<file path="src/rtl/mips_pkg.sv">
// Shared types and constants for the MIPS writeback stage.
//   load_size_e : width selector for load extraction (3 is reserved, treated as word)
//   REG_ZERO    : index of the hard-wired zero register
//   XLEN_DEF    : default datapath width
package mips_pkg;

  localparam int unsigned XLEN_DEF = 32;

  localparam logic [4:0] REG_ZERO = 5'd0;

  typedef enum logic [1:0] {
    LS_BYTE = 2'd0,
    LS_HALF = 2'd1,
    LS_WORD = 2'd2
  } load_size_e;

endpackage

</file>
<file path="src/rtl/load_align.sv">
// Combinational load-data extraction for lb/lbu/lh/lhu/lw.
//   mem_rdata_i     : aligned data word from memory
//   offset_i        : byte offset within the word (address[1:0])
//   load_size_i     : byte / half / word (reserved encoding behaves as word)
//   load_unsigned_i : zero-extend instead of sign-extend
//   data_o          : extracted and extended load value
//   misaligned_o    : access does not sit on its natural boundary
module load_align
  import mips_pkg::*;
#(
  parameter int unsigned XLEN = XLEN_DEF
) (
  input  logic [XLEN-1:0] mem_rdata_i,
  input  logic [1:0]      offset_i,
  input  load_size_e      load_size_i,
  input  logic            load_unsigned_i,
  output logic [XLEN-1:0] data_o,
  output logic            misaligned_o
);

  logic [7:0]  byte_lane;
  logic [15:0] half_lane;

  // Little-endian lanes: byte lane = offset, half lane = offset[1].
  assign byte_lane = mem_rdata_i[{offset_i, 3'b000} +: 8];
  assign half_lane = mem_rdata_i[{offset_i[1], 4'b0000} +: 16];

  always_comb begin
    data_o       = mem_rdata_i;
    misaligned_o = 1'b0;
    case (load_size_i)
      LS_BYTE: begin
        data_o = {{(XLEN-8){byte_lane[7] & ~load_unsigned_i}}, byte_lane};
      end
      LS_HALF: begin
        data_o       = {{(XLEN-16){half_lane[15] & ~load_unsigned_i}}, half_lane};
        misaligned_o = offset_i[0];
      end
      default: begin
        data_o       = mem_rdata_i;
        misaligned_o = (offset_i != 2'b00);
      end
    endcase
  end

endmodule

</file>
<file path="src/rtl/mips_writeback.sv">
// MIPS writeback stage: MEM/WB pipeline register, result selection and
// register-file write port, plus a retired-instruction counter.
//   Inputs : in_valid/stall/flush control, alu_result, mem_rdata, pc_plus8,
//            dest_reg, reg_write, mem_to_reg, link, load_size, load_unsigned
//   Outputs: write_data/write_register/regwrite (register file write port),
//            wb_valid, misalign_err, retire_count
module mips_writeback
  import mips_pkg::*;
#(
  parameter int unsigned XLEN  = XLEN_DEF,
  parameter int unsigned CNT_W = 32
) (
  input  logic             clk_i,
  input  logic             rst_ni,
  input  logic             in_valid_i,
  input  logic             stall_i,
  input  logic             flush_i,
  input  logic [XLEN-1:0]  alu_result_i,
  input  logic [XLEN-1:0]  mem_rdata_i,
  input  logic [XLEN-1:0]  pc_plus8_i,
  input  logic [4:0]       dest_reg_i,
  input  logic             reg_write_i,
  input  logic             mem_to_reg_i,
  input  logic             link_i,
  input  logic [1:0]       load_size_i,
  input  logic             load_unsigned_i,
  output logic [XLEN-1:0]  write_data_o,
  output logic [4:0]       write_register_o,
  output logic             regwrite_o,
  output logic             wb_valid_o,
  output logic             misalign_err_o,
  output logic [CNT_W-1:0] retire_count_o
);

  logic [XLEN-1:0]  ld_data;
  logic             ld_misaligned;
  logic [XLEN-1:0]  result;
  logic             entry_valid;

  logic [XLEN-1:0]  write_data_q, write_data_d;
  logic [4:0]       write_register_q, write_register_d;
  logic             reg_write_q, reg_write_d;
  logic             wb_valid_q, wb_valid_d;
  logic             misalign_q, misalign_d;
  logic [CNT_W-1:0] retire_q, retire_d;

  load_align #(
    .XLEN (XLEN)
  ) u_load_align (
    .mem_rdata_i     (mem_rdata_i),
    .offset_i        (alu_result_i[1:0]),
    .load_size_i     (load_size_e'(load_size_i)),
    .load_unsigned_i (load_unsigned_i),
    .data_o          (ld_data),
    .misaligned_o    (ld_misaligned)
  );

  assign entry_valid = in_valid_i & ~flush_i;

  // link has priority over mem_to_reg.
  always_comb begin
    result = alu_result_i;
    if (link_i) begin
      result = pc_plus8_i;
    end else if (mem_to_reg_i) begin
      result = ld_data;
    end
  end

  always_comb begin
    write_data_d     = write_data_q;
    write_register_d = write_register_q;
    reg_write_d      = reg_write_q;
    wb_valid_d       = wb_valid_q;
    misalign_d       = misalign_q;
    retire_d         = retire_q;
    if (!stall_i) begin
      write_data_d     = result;
      write_register_d = dest_reg_i;
      reg_write_d      = reg_write_i;
      wb_valid_d       = entry_valid;
      misalign_d       = entry_valid & mem_to_reg_i & ld_misaligned;
      if (entry_valid) begin
        retire_d = retire_q + CNT_W'(1);
      end
    end else if (flush_i) begin
      // Flush squashes the held entry even while stalled.
      wb_valid_d = 1'b0;
      misalign_d = 1'b0;
    end
  end

  always_ff @(posedge clk_i or negedge rst_ni) begin
    if (!rst_ni) begin
      write_data_q     <= '0;
      write_register_q <= '0;
      reg_write_q      <= 1'b0;
      wb_valid_q       <= 1'b0;
      misalign_q       <= 1'b0;
      retire_q         <= '0;
    end else begin
      write_data_q     <= write_data_d;
      write_register_q <= write_register_d;
      reg_write_q      <= reg_write_d;
      wb_valid_q       <= wb_valid_d;
      misalign_q       <= misalign_d;
      retire_q         <= retire_d;
    end
  end

  assign write_data_o     = write_data_q;
  assign write_register_o = write_register_q;
  assign wb_valid_o       = wb_valid_q;
  assign misalign_err_o   = misalign_q;
  assign retire_count_o   = retire_q;
  assign regwrite_o       = wb_valid_q & reg_write_q & ~misalign_q &
                            (write_register_q != REG_ZERO);

endmodule

</file>
<file path="config.mk">
export PLATFORM = asap7
export DESIGN_NAME = mips_writeback
export DESIGN_NICKNAME = d
export VERILOG_FILES = /design/src/rtl/mips_pkg.sv /design/src/rtl/load_align.sv /design/src/rtl/mips_writeback.sv
export SDC_FILE = /design/constraint.sdc
export NUM_CORES = 1
export LEC_CHECK = 0
export ABC_AREA = 1
export BUFFER_PORTS_ARGS = -buffer_cell BUFx4_ASAP7_75t_R
export CORE_AREA = 1 1 15.5 15.7
export CORNER = BC
export CTS_BUF_LIST = BUFx8_ASAP7_75t_R
export DETAILED_ROUTE_END_ITERATION = 7
export DIE_AREA = 0 0 16.5 16.7
export PLACE_DENSITY = 0.66
export SLEW_MARGIN = 20
export SYNTH_ARGS = -nofsm -noshare
export SYNTH_HDL_FRONTEND = slang
export SYNTH_SLANG_ARGS = --single-unit
</file>
<file path="constraint.sdc">
# times in ps, capacitances in fF
create_clock -name clk_i -period 180 [get_ports clk_i]
set_input_delay 18 -clock clk_i [delete_from_list [all_inputs] [get_ports clk_i]]
set_output_delay 18 -clock clk_i [all_outputs]
set_load 2 [all_outputs]
</file>
==> impl_metrics.yaml, run 1 <==
status:
  status: "finished, violations left"
  failed_checks: "negative setup slack"
placement:
  routabilityCongestion: 0.5596
  io_buffers: 183
  dp.cells: 1027
  dpl.hpwl_um: 1710
route:
  wl_um: 2099
  drt_iter0_drc: 139
  wire_per_inst_um: 1.922
  drc_errors: 0
  dr_total_vias: 6732
  drtPass1Iterations: 4
  vias_per_cell: 6.165
  postRouteAntennaNets: 0
pwr:
  finalPower_w: 0.001938
  p_leak_nw: 65.38
  ir_drop_mv: 6.130
  p_per_area_mw_per_mm2: 16770
timing:
  finalMaxSlewViolations: 0
  fmax_mhz: 5420
  setup_slack_ps: -4.515
  fin_crit_ps: 184.5
  rsz0062_at_grt: "yes"
  max_slew.worst_pin.slew_ps: 149.4
  maxSlewHeadroom: 0.5331
  period_share: 1.025
  final_hold_viol_count: 0
  fin_skew_ps: 2.765
  setup_viol: 3
floorplan:
  core-area_um2: 211.0
  die-area_um2: 275.6
  die_h_um: 16.70
  start_util: 0.3892
  pin_count: 184
  die_x_um: 16.50
  rows: 54
yosys:
  seq_area_frac_synth: 0.3324
  synth_top_cells_by_area: "DFFASRHQNx1 33%, NAND2x1 12%, OAI21x1 8.7%"
  ys_ff_latch: 72
  synthArstFlopShare: 1.000
  netlist_area_um2: 82.12
  yosys_warnings: 1
  avgSynthCellArea_um2: 0.1277
  synth_top_area_share: 0.3324
  synth_top_cell_by_area: "DFFASRHQNx1"
  synth_flop_cell: "DFFASRHQNx1"
  synth.distinct_cells: 34
  syn_inst: 643
critical_path:
  crit_arrival_ps: 212
  start_kind: "flop"
  worst-setup-path-type: "flop to flop"
  cp_max_fo: 5
  startpoint: "retire_count_o[10]"
  crit_required_ps: 207
  reg2reg_from: "retire_count_o[10]"
  cp-end-kind: "flop"
clock_network:
  cts_tree: "built"
  cts_buffers: 9
  htreeDepth: 3
  clock_latency_ps: 42
  cts.sinks: 72
  clockBufferDepth: 2
  clk_pin_slew_ps: 14
  cts-root-buf: "BUFx8"
flow_run:
  cap_violations: 0
final_layout:
  drive_gt1_frac: 0.4035
  diodes: 0
  nNetsFinal: 1092
  syn_to_final_growth_pct: 40.70
  finalNonFillerCells: 1092
grt:
  grt_pass1_wl_um: 3301
  grt_pass1_vias: 6542
  grt_max_degree: 46
  grt.total_usage: 0.09529
  gr-total-overflow: 0
min_path:
  hold_class: "input pin to flop"
  min_from: "flush_i"
==> cell type report <==
class | instances | area [µm²]
tap | 108 | 3.149
fill | 1132 | 95.47
multi-input combinational | 448 | 47.92
clock buffer | 10 | 1.750
tie | 72 | 3.149
clock inverter | 5 | 0.3937
timing repair buffer | 287 | 27.72
sequential | 72 | 27.29
inverter | 90 | 4.155
==> per-layer routing <==
layer / GRT usage / part of all wire / routed length [µm] / vias to the layer above
M1: - / - / - / 2654
M2: 0.2011 / 0.35 / 734 / 3575
M3: 0.1933 / 0.49 / 1032 / 399
M4: 0.04302 / 0.11 / 236 / 102
M5: 0.02884 / 0.046 / 96 / 2
M6: 0 / 0 / 0 / 0
M7: 0 / 0 / 0 / -
==> cell usage after synthesis, types with 15 or more instances <==
cell,instances
NAND2x2,16
AND2x2,19
NOR2x1,49
OA21x2,18
XOR2x2,24
DFFASRHQNx1,72
AOI21x1,37
INVx1,86
OAI21x1,61
AO21x1,52
AND3x1,15
BUFx2,24
NAND2x1,108
==> worst max-delay path, stage by stage, from the launching register on <==
cell and delay, ps:
DFFASRHQNx1 49, NOR2x1 17, NAND2x1 14, NOR2x1 16, NAND2x2 13, NOR2x2 14
NAND2x2 12, NOR2x1 9, XOR2x2 24
==> final timing paths <==
kind	slack [ps]	endpoint	depth (start not counted)
min in group asynchronous	7	retire_count_o[25]	3
max reg2reg	-5	retire_count_o[24]	8
max	-5	retire_count_o[24]	8
min reg2reg	39	write_data_o[1]	1
max in group asynchronous	112	write_data_o[0]	4
min	1	misalign_err_o	3
==> state kept, by name, indices dropped and copies added (netlist names) <==
name,count
reg_write_q,1
retire_count_o,32
write_register_o,5
misalign_err_o,1
wb_valid_o,1
write_data_o,32
==> repair_timing <==
action                                  4_1_cts  5_1_grt
hold endpoints to repair                     79        2
hold buffers                                 37        1
setup buffers                                 9        3
gates resized for setup                       2        2
pin swaps                                     4        8
endpoints found under the setup margin        6       14
==> layout by cell type (no fill, tap or decap), types with 19 or more instances in the layout <==
cell	synthesis	final
DFFASRHQNx1	72	72
OAI21x1	61	61
TIEHIx1	1	72
AOI21x1	37	37
XOR2x2	24	24
BUFx2	24	38
BUFx4	1	181
AND2x2	19	19
INVx1	86	86
AO21x1	52	52
NAND2x1	108	106
BUFx3	2	58
NOR2x1	49	48
==> per-stage QoR <==
stage / setup WS (ps) / hold WS (ps) / util / instance area (µm²) / setup TNS, ps
after global placement: -0.4114 / 33.70 / 0.5186 / 109.4 / -0.4114
after global routing: -10.26 / 1.624 / 0.5475 / 115.5 / -52.68
final: -4.515 / 1.270 / 0.5475 / 115.5 / -5.710
after CTS: -2.601 / 1.074 / 0.5456 / 115.1 / -2.601
after floorplan: -8.412 / 1.097 / - / 85.40 / -20.36
after detailed placement: -2.362 / 36.84 / 0.5186 / 109.4 / -2.362
==> power by group <==
part	leakage (nW)	internal [W]	switching, W
Combinational	55.4	0.000432	0.000395
Sequential	8.16	0.000554	0.0000499
Clock	1.80	0.000265	0.000241
Total	65.4	0.00125	0.000686
==> cells by family (layout without fill, tap and decap cells) <==
logic type	count (synthesis)	count (layout)	synth area share
flops	72	72	0.3324
buf+inv	122	392	0.08700
other cells	1	72	0.0005327
xor+xnor	24	24	0.04688
compound gates	182	182	0.2422
simple gates	242	242	0.2910
Note: power is estimated with default switching activity, not from simulation.
==> inputs of run 2 (changes only) <==
==> config.mk (replaced) <==
export PLATFORM = asap7
export DESIGN_NAME = mips_writeback
export DESIGN_NICKNAME = d
export VERILOG_FILES = /design/src/rtl/mips_pkg.sv /design/src/rtl/load_align.sv /design/src/rtl/mips_writeback.sv
export SDC_FILE = /design/constraint.sdc
export NUM_CORES = 1
export LEC_CHECK = 0
export ABC_CLOCK_PERIOD_IN_PS = 180
export BUFFER_PORTS_ARGS = -buffer_cell BUFx4_ASAP7_75t_R
export CORE_AREA = 1 1 14 14.2
export CORNER = BC
export CTS_BUF_LIST = BUFx8_ASAP7_75t_R
export DETAILED_ROUTE_END_ITERATION = 7
export DIE_AREA = 0 0 15 15.2
export PLACE_DENSITY = 0.68
export SLEW_MARGIN = 0
export SYNTH_ARGS = -nofsm -noshare
export SYNTH_HDL_FRONTEND = slang
export SYNTH_SLANG_ARGS = --single-unit
==> run 2 against run 1 <==
  * The flow still finishes with violations (negative setup slack)
  * Clock-buffer cell count up 1
  * Combinational power shrank 14%
  * Wire length shrank 12%
  * Critical endpoint is now retire_count_o[31]
==> impl_metrics.yaml, run 2 <==
yosys:
  synth_flop_cell: "DFFASRHQNx1"
  synth_comb_area_leader: "compound AO/OA/AOI/OAI gates"
  avgSynthCellArea_um2: 0.1388
  yosys_warnings: 1
  synth-compound-area-share: 0.2822
  synth_fa_ha_area_frac: 0
  synthArstFlopShare: 1.000
  synth_top_cell_by_area: "DFFASRHQNx1"
  syn_inst: 474
  netlist_area_um2: 65.77
  ys_ff_latch: 72
  synth_commonest_cells: "81 x INVx1, 72 x DFFASRHQNx1, 54 x AO221x1"
  synth_xor_area_frac: 0.06872
  synth_top_cells_by_area: "DFFASRHQNx1 41%, AO221x1 12%, OA21x2 7.0%"
  seq_area_frac_synth: 0.4150
  synth.distinct_cells: 26
  synth_top_area_share: 0.4150
  synth_most_common_cell: "INVx1"
  synth-simple-area-share: 0.1452
timing:
  max_slew.worst_pin.slew_ps: 142.8
  fin_skew_ps: 2.077
  finalMaxSlewViolations: 0
  fin_crit_ps: 213.5
  rsz0062_at_grt: "yes"
  fmax_mhz: 4683
  setup_slack_ps: -33.54
  maxSlewHeadroom: 0.5538
  period_share: 1.186
  final_hold_viol_count: 0
  fin_tns_setup_ps: -542.9
  setup_viol: 27
critical_path:
  cp_num_buf_inv: 0
  crit_required_ps: 206
  crit_arrival_ps: 240
  cp-end-kind: "flop"
  cp_max_fo: 4
  start_kind: "flop"
  critPathTopFamily: "simple AND/OR/NAND/NOR gates"
  crit_slowest_cell: "DFFASRHQNx1"
  crit_chain: "OR4x1 > OR4x1 > OR5x1 > OR4x1 > XNOR2x2"
  max_stage_delay_ps: 46
  reg2reg_setup_slack_ps: -34
  worst-setup-path-type: "flop to flop"
  crit_end: "retire_count_o[31]"
  timing.rr.end: "retire_count_o[31]"
  reg2reg_from: "retire_count_o[10]"
  critical_path.most_common_cell: "OR4x1"
  reg2regPathDepth: 5
  startpoint: "retire_count_o[10]"
  crit_cells: 5
floorplan:
  core-area_um2: 168.0
  start_util: 0.3916
  die-area_um2: 228.0
  rows: 48
  die_h_um: 15.20
  die_x_um: 15
  pin_count: 184
grt:
  busiest_layer: "M2"
  grt_max_degree: 73
  grt_pass1_vias: 5683
  grt_pass1_wl_um: 2853
  grt_util_m2: 0.2073
  grt.total_usage: 0.09838
  gr-total-overflow: 0
  grt_use_m4: 0.05462
  grtUsagem3: 0.1882
min_path:
  hold_class: "input pin to flop"
  min_path_cells: 3
placement:
  io_buffers: 183
  dpl.hpwl_um: 1458
  routabilityCongestion: 0.5986
  pre_cts_slack_ps: -38.60
  dp.cells: 836
  placed_area_um2: 92.06
status:
  failed_checks: "negative setup slack"
  status: "finished, violations left"
clock_network:
  clk_pin_slew_ps: 12
  cts_buffers: 9
  cts.sinks: 72
  cts_tree: "built"
  clockBufferDepth: 2
  cts-root-buf: "BUFx8"
  htreeDepth: 3
  clock_latency_ps: 40
route:
  wl_um: 1841
  vias_per_cell: 6.763
  drc_errors: 0
  dr_total_vias: 5857
  drtPass1Iterations: 5
  drt_iter0_drc: 152
  postRouteAntennaNets: 0
  wire_per_inst_um: 2.126
final_layout:
  nNetsFinal: 877
  finalNonFillerCells: 866
  diodes: 0
  drive_gt1_frac: 0.4792
  mostFrequentLayoutCells: "182 x BUFx4, 81 x INVx1, 72 x DFFASRHQNx1, 72 x TIEHIx1, 54 x AO221x1"
  syn_to_final_growth_pct: 45.71
  mostFrequentLayoutCell: "BUFx4"
  stdcell_area_um2: 95.83
pwr:
  ir_drop_mv: 5.559
  p_per_area_mw_per_mm2: 19260
  p_leak_nw: 52.38
flow_run:
  cap_violations: 0
## run 2: cells by family (layout without fill, tap and decap cells)
| group | Yosys count | in the layout |
|---|---|---|
| buffers and inverters | 111 | 336 |
| other | 1 | 72 |
| AOI/OAI and AO/OA | 158 | 158 |
| DFF | 72 | 72 |
| and+or+nand+nor | 104 | 104 |
| xor gates and xnor gates | 28 | 28 |
## run 2: worst min-delay path by stage
| stage | from | to | slack, ps |
|---|---|---|---|
| 2_1_floorplan | rst_ni | misalign_err_o | 1 |
| 3_3_place_gp | reg_write_i | reg_write_q | 37 |
| 3_5_place_dp | reg_write_i | reg_write_q | 38 |
| 4_1_cts | flush_i | wb_valid_o | 1 |
| 5_1_grt | flush_i | misalign_err_o | 1 |
| 6_report | flush_i | wb_valid_o | 3 |
## run 2: repair_timing
action	CTS	global route
endpoints found under the hold margin	6	4
hold buffers	6	1
pin swaps	24	10
setup buffers	5	2
setup endpoints to repair	27	28
resized for setup	6	3
## run 2: power by group
group | total, W | internal (W) | switching [W]
clock | 0.000523 | 0.000288 | 0.000235
combinational | 0.000716 | 0.000413 | 0.000303
sequential | 0.000606 | 0.000569 | 0.0000368
total | 0.00185 | 0.00127 | 0.000575
## run 2: tightest hold or removal path, delay by kind of cell
family / cells / cell delay [ps]
AND/OR/NAND/NOR: 1 / 8
buffers and inverters: 2 / 29
## run 2: layout make-up
| class | instances | area [µm²] |
|---|---|---|
| inverter | 81 | 3.543 |
| sequential | 72 | 27.29 |
| fill | 909 | 72.13 |
| timing repair buffer | 239 | 24.01 |
| multi-input combinational | 290 | 32.75 |
| clock inverter | 5 | 0.3645 |
| tap | 96 | 2.799 |
| clock buffer | 11 | 1.925 |
| tie | 72 | 3.149 |
## run 2: metal layers
| metal | routed length, µm | vias to the layer above | part of all wire |
|---|---|---|---|
| M7 | 0 | - | 0 |
| M6 | 0 | 0 | 0 |
| M5 | 87 | 0 | 0.047 |
| M4 | 259 | 99 | 0.14 |
| M3 | 847 | 437 | 0.46 |
| M2 | 646 | 3127 | 0.35 |
| M1 | - | 2194 | - |
## run 2: through the flow
step	total power (W)	hold WS, ps	utilization
floorplan	0.0009860	1.097	-
global placement	0.001306	37.37	0.5481
detailed placement	0.001311	37.72	0.5481
CTS	0.001852	1.110	0.5683
global route	0.001904	1.497	0.5706
finish	0.001845	2.605	0.5706
==> inputs of run 3 (changes only) <==
--- a/config.mk
+++ b/config.mk
@@ -9,7 +9,6 @@
 export BUFFER_PORTS_ARGS = -buffer_cell BUFx4_ASAP7_75t_R
 export CORE_AREA = 1 1 14 14.2
 export CORNER = BC
-export CTS_BUF_LIST = BUFx8_ASAP7_75t_R
 export DETAILED_ROUTE_END_ITERATION = 7
 export DIE_AREA = 0 0 15 15.2
 export PLACE_DENSITY = 0.68
==> run 3 against run 2 <==
  * The flow still finishes with violations (negative setup slack)
  * Combinational power up 3%
  * Cell count increased by 3.0%
  * Non-clock buffer count increased by 26
  * Setup slack got worse by 1.3 ps
  * Via count up 1.8%
  * Global-route usage up 0.095 points
  * Critical path depth did not move
==> impl_metrics.yaml, run 3 (synthesis gave the netlist of run 2 again) <==
clock_network:
  cts_tree: "built"
  cts.sinks: 72
  cts_buffers: 9
  clock_latency_ps: 47
  cts-root-buf: "BUFx4"
  htreeDepth: 3
  clk_pin_slew_ps: 18
  clockBufferDepth: 2
grt:
  grt.total_usage: 0.09934
  grt_max_degree: 73
  grt_pass1_wl_um: 2887
  gr-total-overflow: 0
  grt_pass1_vias: 5822
route:
  wire_per_inst_um: 2.077
  dr_total_vias: 5961
  wl_um: 1853
  drc_errors: 0
  drt_iter0_drc: 123
  postRouteAntennaNets: 0
  vias_per_cell: 6.683
  drtPass1Iterations: 6
timing:
  fin_crit_ps: 214.8
  rsz0062_at_grt: "yes"
  setup_slack_ps: -34.79
  final_hold_viol_count: 0
  fin_tns_setup_ps: -542.4
  finalMaxSlewViolations: 0
  setup_viol: 27
  fin_skew_ps: 2.528
  fmax_mhz: 4656
  period_share: 1.193
  max_slew.worst_pin.slew_ps: 148.4
  maxSlewHeadroom: 0.5362
placement:
  io_buffers: 183
  pre_cts_slack_ps: -38.60
  dp.cells: 836
  routabilityCongestion: 0.5986
  placed_area_um2: 92.06
  dpl.hpwl_um: 1458
floorplan:
  pin_count: 184
  core-area_um2: 168.0
  die_h_um: 15.20
  rows: 48
  die_x_um: 15
  die-area_um2: 228.0
  start_util: 0.3916
critical_path:
  cp_max_fo: 4
  cp-end-kind: "flop"
  worst-setup-path-type: "flop to flop"
  crit_arrival_ps: 249
  start_kind: "flop"
  crit_required_ps: 214
final_layout:
  finalNonFillerCells: 892
  drive_gt1_frac: 0.4962
  mostFrequentLayoutCell: "BUFx4"
  nNetsFinal: 903
  syn_to_final_growth_pct: 48.13
  mostFrequentLayoutCells: "191 x BUFx4, 81 x INVx1, 72 x DFFASRHQNx1, 72 x TIEHIx1, 54 x AO221x1"
  stdcell_area_um2: 97.42
  fillers: 907
  diodes: 0
pwr:
  p_leak_nw: 53.13
  p_per_area_mw_per_mm2: 18650
  ir_drop_mv: 4.875
min_path:
  hold_class: "input pin to async pin"
status:
  status: "finished, violations left"
  failed_checks: "negative setup slack"
flow_run:
  cap_violations: 0
-- run 3: worst max-delay path, cell delays in order, from the launching register on --
cell and delay, ps:
DFFASRHQNx1 47, OR4x1 31, OR4x1 35, OR5x1 38, OR4x1 29, XNOR2x2 21
-- run 3: layout make-up --
type	count	area [µm²]	share of cell area
multi-input cells	290	32.75	0.3361
flip-flops and latches	72	27.29	0.2802
repair buffers	265	25.91	0.2659
inverters	81	3.543	0.03637
tie cells	72	3.149	0.03233
well taps	96	2.799	0.02873
clock buffers	13	1.735	0.01781
clock inverters	3	0.2479	0.002544
-- run 3: repair_timing --
action,in CTS,in global routing
pin swaps,25,5
setup endpoints to repair,27,28
setup buffers,5,2
gates resized for setup,7,2
hold buffers,32,1
hold endpoints to repair,58,1
-- run 3: layer usage --
layer  wire, µm  up-vias  track usage
M7            0        -            0
M3          850      457       0.1914
M2          649     3162       0.2098
M6            0        0            0
M4          263       96      0.05170
M5           89        0      0.03605
M1            -     2246            -
-- run 3: report_power, final --
part / total [W] / internal (W) / switching, W
Sequential: 0.000604 / 0.000567 / 0.0000369
Combinational: 0.000735 / 0.000427 / 0.000308
Clock: 0.000478 / 0.000253 / 0.000225
-- run 3: worst paths after layout --
check / slack, ps / to / cells past startpoint / startpoint
min in group clk_i: 3 / write_data_o[4] / 3 / pc_plus8_i[4]
max reg2reg: -35 / retire_count_o[31] / 5 / retire_count_o[10]
max: -35 / retire_count_o[31] / 5 / retire_count_o[10]
min: 0.6 / retire_count_o[28] / 2 / rst_ni
max in group asynchronous: 139 / write_data_o[3] / 2 / rst_ni
min reg2reg: 38 / reg_write_q / 1 / reg_write_q
-- run 3: per-stage QoR --
step                hold WS [ps]   power, W  utilization
floorplan                  1.097  0.0009860            -
CTS                       0.9474   0.001817       0.5779
detailed placement         37.72   0.001311       0.5481
finish                    0.6307   0.001817       0.5800
global route             0.08202   0.001875       0.5800
global placement           37.37   0.001306       0.5481
